[config.mk]
export PLATFORM = asap7
export DESIGN_NAME = cache_mem_xfer
export DESIGN_NICKNAME = d
export VERILOG_FILES = /design/src/rtl/cache_mem_xfer.sv
export SDC_FILE = /design/constraint.sdc
export NUM_CORES = 1
export LEC_CHECK = 0
export ABC_AREA = 1
export BUFFER_PORTS_ARGS = -buffer_cell BUFx2_ASAP7_75t_R
export CAP_MARGIN = 15
export CORE_ASPECT_RATIO = 1.1
export CORE_MARGIN = 1
export CORE_UTILIZATION = 40
export CORNER = BC
export DETAILED_ROUTE_END_ITERATION = 16
export PLACE_DENSITY = 0.71
export SYNTH_ARGS = -nofsm -noshare
export SYNTH_HDL_FRONTEND = slang
export SYNTH_SLANG_ARGS = --single-unit
[constraint.sdc]
# times in ps, capacitances in fF
create_clock -name clk -period 322 [get_ports clk]
set_input_delay 32.2 -clock clk [delete_from_list [all_inputs] [get_ports clk]]
set_output_delay 32.2 -clock clk [all_outputs]
set_load 5 [all_outputs]
[src/rtl/cache_mem_xfer.sv]
// Line transfer engine between the cache controller and word-addressed backing memory.
// Optional critical-word-first fill ordering is enabled by defining CACHE_MEM_XFER_CWF_EN.
module cache_mem_xfer #(
   parameter int LINE_WORDS = 4,
   parameter int OFS_W      = $clog2(LINE_WORDS)
) (
   input  logic             clk,
   input  logic             rst,
   input  logic             req_valid,
   output logic             req_ready,
   input  logic             req_wb,
   input  logic             req_fill,
   input  logic [31:0]      wb_addr,
   input  logic [31:0]      fill_addr,
   output logic [OFS_W-1:0] wr_idx,
   input  logic [31:0]      wr_word,
   output logic             rd_valid,
   output logic [OFS_W-1:0] rd_idx,
   output logic [31:0]      rd_data,
   output logic             done,
   output logic             mem_ren,
   output logic             mem_wen,
   output logic [31:0]      mem_addr,
   output logic [31:0]      mem_din,
   input  logic [31:0]      mem_dout
);

   typedef enum logic [2:0] {S_IDLE, S_WB, S_FILL, S_DRAIN, S_ACK} state_t;

   state_t              state_q, state_d;
   logic [OFS_W-1:0]    cnt_q, cnt_d;
   logic [31-OFS_W:0]   wb_base_q, wb_base_d;
   logic [31-OFS_W:0]   fill_base_q, fill_base_d;
   logic                fill_q, fill_d;
   logic                pend_q, pend_d;
   logic [OFS_W-1:0]    pend_idx_q, pend_idx_d;
   logic [OFS_W-1:0]    ofs;
   logic                last;

`ifdef CACHE_MEM_XFER_CWF_EN
   logic [OFS_W-1:0]    crit_q, crit_d;
   logic                unused_bits;

   // Offset arithmetic wraps naturally in OFS_W bits, so the base never sees a carry.
   assign ofs         = crit_q + cnt_q;
   assign unused_bits = ^wb_addr[OFS_W-1:0];
`else
   logic                unused_bits;

   assign ofs         = cnt_q;
   assign unused_bits = ^{wb_addr[OFS_W-1:0], fill_addr[OFS_W-1:0]};
`endif

   assign last = &cnt_q;

   always_ff @(posedge clk) begin
      if (rst) begin
         state_q     <= S_IDLE;
         cnt_q       <= '0;
         wb_base_q   <= '0;
         fill_base_q <= '0;
         fill_q      <= 1'b0;
         pend_q      <= 1'b0;
         pend_idx_q  <= '0;
`ifdef CACHE_MEM_XFER_CWF_EN
         crit_q      <= '0;
`endif
      end else begin
         state_q     <= state_d;
         cnt_q       <= cnt_d;
         wb_base_q   <= wb_base_d;
         fill_base_q <= fill_base_d;
         fill_q      <= fill_d;
         pend_q      <= pend_d;
         pend_idx_q  <= pend_idx_d;
`ifdef CACHE_MEM_XFER_CWF_EN
         crit_q      <= crit_d;
`endif
      end
   end

   always_comb begin
      state_d     = state_q;
      cnt_d       = cnt_q;
      wb_base_d   = wb_base_q;
      fill_base_d = fill_base_q;
      fill_d      = fill_q;
      pend_d      = 1'b0;
      pend_idx_d  = '0;
`ifdef CACHE_MEM_XFER_CWF_EN
      crit_d      = crit_q;
`endif
      case (state_q)
         S_IDLE: begin
            if (req_valid) begin
               wb_base_d   = wb_addr[31:OFS_W];
               fill_base_d = fill_addr[31:OFS_W];
               fill_d      = req_fill;
               cnt_d       = '0;
`ifdef CACHE_MEM_XFER_CWF_EN
               crit_d      = fill_addr[OFS_W-1:0];
`endif
               if (req_wb)        state_d = S_WB;
               else if (req_fill) state_d = S_FILL;
               else               state_d = S_ACK;
            end
         end
         S_WB: begin
            cnt_d = cnt_q + 1'b1;
            // cnt wraps to 0 here, so the fill starts immediately with no gap.
            if (last) state_d = fill_q ? S_FILL : S_ACK;
         end
         S_FILL: begin
            cnt_d      = cnt_q + 1'b1;
            pend_d     = 1'b1;
            pend_idx_d = ofs;
            if (last) state_d = S_DRAIN;
         end
         S_DRAIN: state_d = S_IDLE;
         S_ACK:   state_d = S_IDLE;
         default: state_d = S_IDLE;
      endcase
   end

   always_comb begin
      req_ready = (state_q == S_IDLE);
      mem_wen   = (state_q == S_WB);
      mem_ren   = (state_q == S_FILL);
      done      = (state_q == S_DRAIN) || (state_q == S_ACK);
      mem_addr  = '0;
      mem_din   = '0;
      wr_idx    = '0;
      if (state_q == S_WB) begin
         mem_addr = {wb_base_q, cnt_q};
         mem_din  = wr_word;
         wr_idx   = cnt_q;
      end else if (state_q == S_FILL) begin
         mem_addr = {fill_base_q, ofs};
      end
   end

   assign rd_valid = pend_q;
   assign rd_idx   = pend_idx_q;
   assign rd_data  = mem_dout;

endmodule

Word-level counts from Yosys, hierarchy flattened
Index checks and enable logic that the tools add are counted.
W data, S select, Z words.
{ "totals": {"word_cells": 39, "input_bits": 133, "out_inout_bits": 105, "regBits": 69} }
{ "op_classes": {"n_reduce_logical": 9, "n_eq_ne": 7, "add_sub_neg": 1, "bitwise_logic": 1, "mux": 14} }
{ "ops": {"columns": ["cell", "count"], "rows": [
  ["$mux W32", 3],
  ["$mux W3", 6],
  ["$pmux W3 S3", 1],
  ["$eq A3 B2 Y1 const B", 2],
  ["$reduce_and A2 Y1", 3],
  ["$mux W2", 2],
  ["$ne A2 B1 Y1 const B", 2],
  ["$pmux W2 S2", 1],
  ["$reduce_or A2 Y1", 2],
  ["$eq A3 B1 Y1 const B", 1],
  ["$eq A3 B3 Y1 const B", 1],
  ["$logic_not A3 Y1", 1],
  ["$reduce_and A3 Y1", 1],
  ["$add A2 B1 Y2 const B", 1],
  ["$ne A2 B2 Y1 const B", 1],
  ["$reduce_bool A2 Y1", 1],
  ["$logic_or A1 B1 Y1", 1],
  ["$mux W1", 1],
  ["$not A1 Y1", 1]
]} }

Depth between registers and ports, before layout
Gate-level depths: netlist of the first run.
{ "logic_depth": {"ltp_word": 4, "mapped_depth": 8, "mapped_depth_nobuf": 6} }

Least setup slack after synthesis of the first run
No wires, ideal clock.
{ "synth_timing": {"path_type": "reg-to-output", "startpoint": "register state_q[2]", "endpoint": "output mem_din[23]", "path_buffers": 2, "required_time_ps": 289.8, "path_slack_ps": 127.8, "stages_incl_launch_ff": 6, "t_arrival_ps": 162.0, "path_cell_list": "DFFHQNx1 NAND2x1 NOR2x1 BUFx2 BUFx2 AND2x2"} }
{ "synth_via": {"elab_chain_cells": 2} }
{ "synth_rtl": {"columns": ["item", "line", "text"], "rows": [
  ["start: declaration", "30", "state_t state_q, state_d;"],
  ["start signal: assignment", "69", "state_q <= state_d;"],
  ["$eq A3 B1 Y1", null, null],
  ["named net mem_wen", "22", "output logic mem_wen,"],
  ["$mux W32", "133", "if (state_q == S_WB) begin"],
  ["end: declaration", "24", "output logic [31:0] mem_din,"]
]} }
The timed path passes the listed nets, and every way through them passes these cells.

Worst setup path in the final report of the first run
{ "layout_timing": {"startpoint": "register state_q[1]", "endpoint": "output mem_addr[14]"} }
{ "layout_via": {"elab_chain_cells": 3, "elab_cells_between_ends": 4, "classes_between": "2 x eq/ne; 2 x mux"} }
{ "layout_rtl": {"columns": ["item", "line", "text"], "rows": [
  ["$eq A3 B2 Y1", "137", "end else if (state_q == S_FILL) begin"],
  ["$mux W32", "137", null],
  ["$mux W32 (*)", "133", null],
  ["end: declaration", "23", "output logic [31:0] mem_addr,"]
]} }
Every way passes the cells marked *; elsewhere a longest branch is shown, timed or not.

==> results.ini, run 1 <==
[drt]
route.detailed.drc=0
antenna_left=0
vias=4282
firstDrtPassIters=4
drtIter0Drc=98
via_per_inst=6.03
wl_mm=1.19
avgRoutedWirePerCell_um=1.68

[timing]
fin_skew_ps=2.61
fmax_ghz=3.43
rsz0062_at_grt=no
min_period_ps=291
tns_ps=0
tightest_slew_ps=109
worst_slack_ps=30.8
whs_ps=3.09
timing.final.hold_violations=0
relSlewSlack=0.659
setup_viol=0
fin_crit_sh=0.904
drv_slew=0

[die]
die_y_um=14.2
start_util=0.412
io_pins=238
die-width_um=13.1
design.core.area_sq_um=131
die_area_sq_um=185
rows=44

[clocking]
htreeDepth=3
holdBufCountCts=60
clock_path_buffers=2
cts_tree=built
path_clk_slew_ps=17
cts_sinks=69
cts_resized=0
postCtsSetupRepairBufs=0
clock_latency_ps=46
cts_root_buffer=BUFx4
cts_made_buffers=9

[synth]
synth_nets=567
synth-seq-area-share=0.373
syn_area_sq_um=53.9
synth.largest_area_cell=DFFHQNx1
ys.flop_type=DFFHQNx1
async_flop_share=0
synthTopCellsByCount=69 x DFFHQNx1, 69 x INVx1, 65 x AOI21x1, 65 x OAI21x1, 54 x BUFx2
syn_inst=434
ys_types=22
synth-seq-cells=69
yosysTopAreaCellShare=0.373
avgSynthCellArea_sq_um=0.124
ys_warn_count=1
ys_top_cells_by_area=DFFHQNx1 37%, AOI21x1 14%, OAI21x1 14%

[job]
maxCapViolCount=0

[finish]
nets=750
fin_area_sq_um=70.2
drive_above_1_share=0.482
area_delta_synth_final_pct=30.2
n_antenna_cell=0

[global_routing]
grt_max_degree=58
grt_pass1_vias=4381
grt_usage=0.0815
grt-ovfl-total=0
grt_pass1_wl_mm=1.93

[placed_design]
hpwl_um=900
port_buffers=169
gp_congestion=0.535
dp_slack_ps=82.5
place_area_sq_um=64.2

[worst_setup_path]
arrival_ps=259
cp.required_ps=290
crit_chain=NAND2x1, NOR2x1, BUFx3, AO32x1, BUFx2
slowest_delay_ps=56
critical_path.max_fanout=23
cp-end-kind=output port
cp_num_buf_inv=2
crit_family=simple AND/OR/NAND/NOR gates
cp_slowest_cell=DFFHQNx1
crit_type=register to output port
start_kind=register

[power_and_ir_drop]
power.density_nw_per_um2=24500
worst_ir_drop_vdd_v=0.0125
p_leak_uw=0.0386
power.total_uw=1720

[worst_hold_path]
hold_path_class=input port to register

[outcome]
status=finished clean

## worst reg2reg max path: stages (launching register included)
cell and delay (ps):
DFFHQNx1 56, INVx4 34, NOR2x2 30, NAND2x2 24, BUFx6f 32, OAI21x1 43, AOI21x1 12
## registers in the layout, summed over array words and instances, names as in the netlist
signal       cells
cnt_q            2
fill_base_q     30
fill_q           1
rd_idx           2
rd_valid         1
state_q          3
wb_base_q       30
## where the power goes
group          switching [uW]  total [uW]  internal, uW
clock                     126         214          88.0
sequential               91.9         609           518
combinational             578         899           321
total                     796        1720           927
## final timing paths
path | start | endpoint | slack, ps | cells after the start
setup / recovery | state_q[1] | mem_addr[14] | 31 | 5
hold / removal | req_fill | fill_q | 3 | 2
hold reg to reg | fill_base_q[2] | fill_base_q[2] | 36 | 1
setup reg to reg | state_q[1] | wb_base_q[24] | 78 | 6
## stage by stage
step	util	std cells
2_1_floorplan	-	434
3_3_place_gp	0.491	633
3_5_place_dp	0.491	633
4_1_cts	0.536	709
5_1_grt	0.536	710
6_report	0.536	710
## logic make-up after synthesis
| group | after synthesis | share of synthesized area |
|---|---|---|
| AO/OA/AOI/OAI | 166 | 0.358 |
| flip-flops | 69 | 0.373 |
| XOR/XNOR | 1 | 0.00298 |
| buffers and inverters | 137 | 0.161 |
| AND/OR/NAND/NOR | 61 | 0.105 |
## per-layer routing
metal	track usage	wire, um	vias to the layer above
M6	0.00323	2	0
M3	0.151	524	240
M7	0	0	-
M1	-	-	1765
M5	0.0469	112	16
M4	0.0409	142	160
M2	0.160	408	2101
## final cells by class
cell class	instances	area, sq um
clock buffers	11	1.11
inverters	71	3.16
flip-flops and latches	69	20.1
well taps	88	2.57
repair buffers	238	17.7
multi-input cells	228	25.1
clock inverters	5	0.423
fillers	684	60.7
## cells in the final DEF (no fill, tap or decap)
| cell type | synthesis | layout |
|---|---|---|
| DFFHQNx1 | 69 | 69 |
| INVx2 | 1 | 1 |
| BUFx6f | 3 | 4 |
| AND3x1 | 2 | 2 |
| AND2x2 | 37 | 37 |
| BUFx2 | 54 | 231 |
| NAND2x2 | 2 | 2 |
| AO21x1 | 2 | 2 |
| AOI21x1 | 65 | 65 |
| INVx5 | 0 | 2 |
| OAI21x1 | 65 | 65 |
| AOI22x1 | 1 | 1 |
| OA21x2 | 3 | 3 |
| INVx3 | 0 | 3 |
| NOR2x1 | 12 | 12 |
| BUFx4f | 0 | 1 |
| BUFx4 | 0 | 9 |
| INVx1 | 69 | 69 |
| INVx4 | 1 | 1 |
| NOR2x2 | 1 | 1 |
| AO32x1 | 30 | 30 |
| NAND2x1 | 5 | 5 |
| NOR3x1 | 2 | 2 |
| XNOR2x2 | 1 | 1 |
| BUFx3 | 7 | 4 |
No activity file was read; power rests on OpenSTA's default activity.
==> run 2, diff against run 1 <==
--- a/config.mk
+++ b/config.mk
@@ -8,12 +8,14 @@
 export ABC_AREA = 1
 export BUFFER_PORTS_ARGS = -buffer_cell BUFx2_ASAP7_75t_R
 export CAP_MARGIN = 15
+export CELL_PAD_IN_SITES_DETAIL_PLACEMENT = 0
+export CELL_PAD_IN_SITES_GLOBAL_PLACEMENT = 2
 export CORE_ASPECT_RATIO = 1.1
 export CORE_MARGIN = 1
-export CORE_UTILIZATION = 40
+export CORE_UTILIZATION = 28
 export CORNER = BC
 export DETAILED_ROUTE_END_ITERATION = 16
-export PLACE_DENSITY = 0.71
+export PLACE_DENSITY = 0.84
 export SYNTH_ARGS = -nofsm -noshare
 export SYNTH_HDL_FRONTEND = slang
 export SYNTH_SLANG_ARGS = --single-unit
==> run 2 against run 1 <==
  * Cell count is 3.9% higher
  * Non-clock buffer count up 10
  * Global-route usage down 1.8 points
  * Critical path depth stayed put
  * Power is 1.8% higher
  * Sequential power hardly changed
  * Utilization is 16 points lower
  * Fmax rose by 11%
  * Sequential share of layout area shrank 0.57 points
  * Count of clock-buffer cells in the layout is the same
  * Die area up 36%
  * Hold slack improved by 5.4 ps
  * Critical endpoint is now mem_addr[17]
==> results.ini, run 2 (same netlist as run 1, synthesis figures left out) <==
[global_routing]
grt_max_degree=35  ; -40%
grt_pass1_wl_mm=2.10  ; +8.4%
grt_usage=0.0634  ; -0.0180
grt-ovfl-total=0  ; unchanged
grt_pass1_vias=4522  ; +3.2%

[worst_setup_path]
cp-end-kind=output port
cp_slowest_cell=DFFHQNx1
r2r_end=fill_base_q[22]
reg2reg_from=state_q[1]
critical_path.max_fanout=34  ; +48%
cp.required_ps=290  ; about the same
slowest_delay_ps=57  ; about the same
crit_type=register to output port
crit_start=state_q[1]
start_kind=register
endpoint=mem_addr[17]
reg2regPathDepth=6  ; unchanged
crit_chain=NAND2x1, NOR2x1, BUFx3, AO32x1, BUFx2
r2r_slack_ps=79  ; about the same
arrival_ps=230  ; -29 ps

[drt]
via_per_inst=5.91  ; -2.0%
wl_mm=1.28  ; +7.4%
firstDrtPassIters=4  ; unchanged
avgRoutedWirePerCell_um=1.73  ; +3.3%
drtIter0Drc=65  ; -34%
vias=4363  ; +1.9%
antenna_left=0  ; unchanged
route.detailed.drc=0  ; unchanged

[timing]
relSlewSlack=0.713  ; +0.0541
setup_viol=0  ; unchanged
fin_skew_ps=2.75  ; +0.134 ps
whs_ps=8.51  ; +5.41 ps
tightest_slew_ps=91.7  ; -17.3 ps
rsz0062_at_grt=no
fin_crit_sh=0.813  ; -0.0916
fmax_ghz=3.82  ; +11%
timing.final.hold_violations=0  ; unchanged
tns_ps=0  ; unchanged
drv_slew=0  ; unchanged
min_period_ps=262  ; -29.5 ps

[power_and_ir_drop]
intPower_uw=948  ; +2.2%
p_leak_uw=0.0393  ; +2.0%
pwr-share-comb=0.529  ; +0.007
seqPwrFrac=0.347  ; -0.007
worst_ir_drop_vdd_v=0.00474  ; -62%
p_sw_frac=0.460  ; -0.00207
p_clk_frac=0.124  ; about the same
power.density_nw_per_um2=24500  ; -0.17%
netSwitchingPower_uw=807  ; +1.4%

[die]
die_area_sq_um=252  ; +36%
rows=53  ; +20%
design.core.area_sq_um=189  ; +44%
start_util=0.286  ; -0.126
die_y_um=16.6  ; +17%
io_pins=238  ; unchanged
die-width_um=15.2  ; +17%

[clocking]
cts_root_buffer=BUFx4
postCtsSetupRepairBufs=0  ; unchanged
htreeDepth=3  ; unchanged
path_clk_slew_ps=19  ; +2 ps
cts_sinks=69  ; unchanged
cts_resized=0  ; unchanged
holdBufCountCts=62  ; +3.3%
clock_latency_ps=47  ; about the same
clock_path_buffers=2  ; unchanged
cts_made_buffers=9  ; unchanged
cts_tree=built

[outcome]
status=finished clean

[finish]
area_delta_synth_final_pct=32.8
reg_top3=fill_base_q x30, wb_base_q x30, state_q x3
layout_commonest_cell=BUFx2
n_antenna_cell=0  ; unchanged
nets=760  ; +1.3%
fillCellCount=958  ; +40%
multi_input_area_sq_um=25.1  ; unchanged
seqCellArea_sq_um=20.1  ; unchanged
drive_above_1_share=0.491  ; +0.00819
mostFrequentLayoutCells=231 x BUFx2, 69 x INVx1, 69 x DFFHQNx1

[placed_design]
hpwl_um=977  ; +8.6%
gp_congestion=0.549  ; +2.7%
port_buffers=169  ; unchanged

[worst_hold_path]
hold_path_class=input port to register

[job]
maxCapViolCount=0  ; unchanged

==> run 2: changes by cell type in the layout (fill, tap and decap cells not counted), sizes merged <==
| cell | delta |
|---|---|
| BUF | +10 |
==> run 2: final cells by class <==
type,count,share of cell area
tap,106,0.0432
multi-input combinational,228,0.351
sequential,69,0.281
timing repair buffer,248,0.259
clock inverter,5,0.00570
clock buffer,11,0.0161
inverter,71,0.0442
==> run 2: metrics by stage <==
step	utilization	total power, uW	worst slack [ps]	instances	instance area, sq um
after floorplan	-	1410	128	434	53.9
after global placement	0.348	1530	80.5	660	65.5
after detailed placement	0.348	1550	79.2	660	65.5
after CTS	0.380	1770	60.7	738	71.6
after global routing	0.380	1830	52.9	738	71.6
final	0.380	1750	60.3	738	71.6
==> run 2: worst min path at each step <==
stage | cells past startpoint | slack (ps) | start | endpoint
floorplan | 2 | 35 | fill_addr[13] | fill_base_q[11]
global route | 4 | 6 | fill_addr[19] | fill_base_q[17]
CTS | 4 | 6 | wb_addr[11] | wb_base_q[9]
finish | 4 | 9 | fill_addr[22] | fill_base_q[20]
global placement | 1 | 36 | wb_base_q[16] | wb_base_q[16]
detailed placement | 1 | 36 | fill_base_q[12] | fill_base_q[12]
==> run 2: power by group through the flow <==
stage,combinational [uW],clock [uW],sequential (uW)
floorplan,799,0,613
global placement,912,0,622
detailed placement,921,0,624
finish,928,217,609
CTS,939,223,610
global route,977,231,617
==> run 2: worst max-delay path: cells and delay by family (launching register included) <==
family,cells,cell delay [ps]
buf+inv,2,51
flops,1,57
simple gates,2,27
compound gates,1,36
==> run 2: per-layer routing <==
metal / up-vias / GRT usage / wire length [um]
M6: 0 / 0.00203 / 2
M7: - / 0 / 0
M5: 12 / 0.0354 / 100
M1: 1785 / - / -
M3: 252 / 0.122 / 586
M4: 163 / 0.0243 / 125
M2: 2151 / 0.129 / 463
==> run 3, diff against run 2 <==
--- a/config.mk
+++ b/config.mk
@@ -12,10 +12,10 @@
 export CELL_PAD_IN_SITES_GLOBAL_PLACEMENT = 2
 export CORE_ASPECT_RATIO = 1.1
 export CORE_MARGIN = 1
-export CORE_UTILIZATION = 28
+export CORE_UTILIZATION = 26
 export CORNER = BC
 export DETAILED_ROUTE_END_ITERATION = 16
-export PLACE_DENSITY = 0.84
+export PLACE_DENSITY = 0.79
 export SYNTH_ARGS = -nofsm -noshare
 export SYNTH_HDL_FRONTEND = slang
 export SYNTH_SLANG_ARGS = --single-unit
==> constraint.sdc (replaced) <==
# times in ps, capacitances in fF
create_clock -name clk -period 270 [get_ports clk]
set_input_delay 27 -clock clk [delete_from_list [all_inputs] [get_ports clk]]
set_output_delay 27 -clock clk [all_outputs]
set_load 5 [all_outputs]
==> run 3 against run 2 <==
  * The flow now finishes with violations (negative setup slack)
  * First-iteration DRC count grew 58%
  * Flip-flop and latch count is the same
  * Cell area grew 2.0%
  * Utilization shrank 2.0 points
  * Power grew 25%
  * Via count grew 2.2%
  * Sequential power grew 20%
  * Global-route usage shrank 0.32 points
  * Count of clock-buffer cells in the layout grew 2
  * Critical path type unchanged
  * Critical endpoint is now mem_addr[7]
==> results.ini, run 3 (same netlist as run 1, synthesis figures left out) <==
[timing]
tightest_slew_ps=92.4  ; +0.649 ps
fmax_ghz=3.67
rsz0062_at_grt=no
fin_skew_ps=2.60  ; -0.149 ps
worst_slack_ps=-2.38  ; -62.7 ps
timing.final.hold_violations=0  ; unchanged
relSlewSlack=0.711  ; -0.00203
min_period_ps=272
setup_viol=11  ; +11
drv_slew=0  ; unchanged
fin_crit_sh=1.01

[worst_setup_path]
arrival_ps=245  ; +16 ps
cp.required_ps=243  ; -47 ps
reg2reg_from=state_q[1]
r2r_slack_ps=54  ; -25 ps
crit_chain=NAND2x1, NOR2x1, BUFx10, AO32x1, BUFx2
r2r_end=wb_base_q[13]
cp-end-kind=output port
cp_slowest_cell=DFFHQNx2
crit_start=state_q[1]
endpoint=mem_addr[7]
start_kind=register
critical_path.max_fanout=65  ; +91%
slowest_delay_ps=56  ; about the same
reg2regPathDepth=6  ; unchanged
crit_type=register to output port

[drt]
avgRoutedWirePerCell_um=1.77  ; +1.9%
wl_mm=1.32  ; +3.1%
antenna_left=0  ; unchanged
vias=4460  ; +2.2%
via_per_inst=5.97  ; +0.99%
route.detailed.drc=0  ; unchanged
drtIter0Drc=103  ; +58%
firstDrtPassIters=2  ; -2

[clocking]
cts_root_buffer=BUFx4
postCtsSetupRepairBufs=0  ; unchanged
htreeDepth=3  ; unchanged
path_clk_slew_ps=19  ; about the same
cts_sinks=69  ; unchanged
cts_tree=built
clock_path_buffers=2  ; unchanged
clock_latency_ps=47  ; about the same
cts_made_buffers=9  ; unchanged

[global_routing]
grt-ovfl-total=0  ; unchanged
grt_pass1_vias=4510  ; -0.27%
grt_usage=0.0602  ; -0.00317
grt_max_degree=66  ; +89%
grt_pass1_wl_mm=2.11  ; +0.52%

[finish]
area_delta_synth_final_pct=35.5
fin_util=0.360  ; -0.0198
nets=765  ; +0.66%
n_antenna_cell=0  ; unchanged
seqCellArea_sq_um=20.1  ; +0.15%
fillCellCount=987  ; +3.0%
multi_input_area_sq_um=25.1  ; unchanged
drive_above_1_share=0.498  ; +0.00714
reg_top3=fill_base_q x30, wb_base_q x30, state_q x3
fin_area_sq_um=73.0  ; +2.0%
layout_commonest_cell=BUFx2
mostFrequentLayoutCells=239 x BUFx2, 69 x INVx1, 67 x DFFHQNx1

[die]
die_y_um=17.1  ; +3.3%
io_pins=238  ; unchanged
design.core.area_sq_um=203  ; +7.6%
die-width_um=15.7  ; +3.3%
rows=55  ; +3.8%
start_util=0.266  ; -0.0202
die_area_sq_um=269  ; +6.7%

[job]
maxCapViolCount=0  ; unchanged

[placed_design]
port_buffers=169  ; unchanged
hpwl_mm=1.03  ; +5.0%
gp_congestion=0.542  ; -1.3%
dp_slack_ps=49.9  ; -29.3 ps
place_area_sq_um=65.8  ; +0.40%

[power_and_ir_drop]
worst_ir_drop_vdd_v=0.00581  ; +23%
p_leak_uw=0.0407  ; +3.5%
power.density_nw_per_um2=30000  ; +22%

[outcome]
failed_checks=negative setup slack
status=finished with violations

[worst_hold_path]
hold_path_class=input port to register

## run 3: cell types whose count changed in the layout (fill, tap and decap cells not counted), sizes merged
cell | before | now
BUF | 259 | 266
INV | 76 | 74
## run 3: worst max-delay path, delay by kind of cell (launching register included)
| family | cells | cell delay, ps |
|---|---|---|
| compound gates | 1 | 39 |
| buf+inv | 2 | 49 |
| flops | 1 | 56 |
| simple gates | 2 | 32 |
## run 3: area by class of cell
class                   count  area share
flip-flops and latches     69       0.276
well taps                 110      0.0439
clock buffers              13      0.0266
inverters                  71      0.0433
clock inverters             3     0.00359
multi-input cells         228       0.344
repair buffers            253       0.263
## run 3: per-layer routing
layer	global-route usage	wire, um	vias to the layer above
M1	-	-	1795
M2	0.125	493	2259
M3	0.112	579	261
M4	0.0266	144	135
M5	0.0337	99	10
M6	0.00141	1	0
M7	0	0	-
## run 3: how the worst min path moves through the flow
| stage | from | to | slack [ps] | cells after the start |
|---|---|---|---|---|
| 3_5_place_dp | fill_base_q[10] | fill_base_q[10] | 36 | 1 |
| 6_report | fill_addr[5] | fill_base_q[3] | 3 | 4 |
| 4_1_cts | fill_addr[17] | fill_base_q[15] | 0.3 | 4 |
| 5_1_grt | wb_addr[10] | wb_base_q[8] | 0.004 | 4 |
| 2_1_floorplan | fill_addr[13] | fill_base_q[11] | 29 | 2 |
| 3_3_place_gp | wb_base_q[17] | wb_base_q[17] | 36 | 1 |
## run 3: what timing repair did
action                                  CTS  global route
endpoints found under the setup margin    0            30
hold buffers                             62             6
endpoints found under the hold margin    64             6
resized for setup                         0             4
## run 3: metrics by stage
step,TNS [ps],hold slack [ps],power [uW],cells
after floorplan,0,29.4,1680,434
after detailed placement,0,36.2,1850,663
after CTS,0,0.272,2210,741
after global routing,0,0.00418,2270,747
final,-15.3,3.25,2190,747
after global placement,0,35.8,1830,663
## run 3: where the power goes
part | internal, uW | switching [uW]
logic | 409 | 706
registers | 619 | 111
clock network | 194 | 153
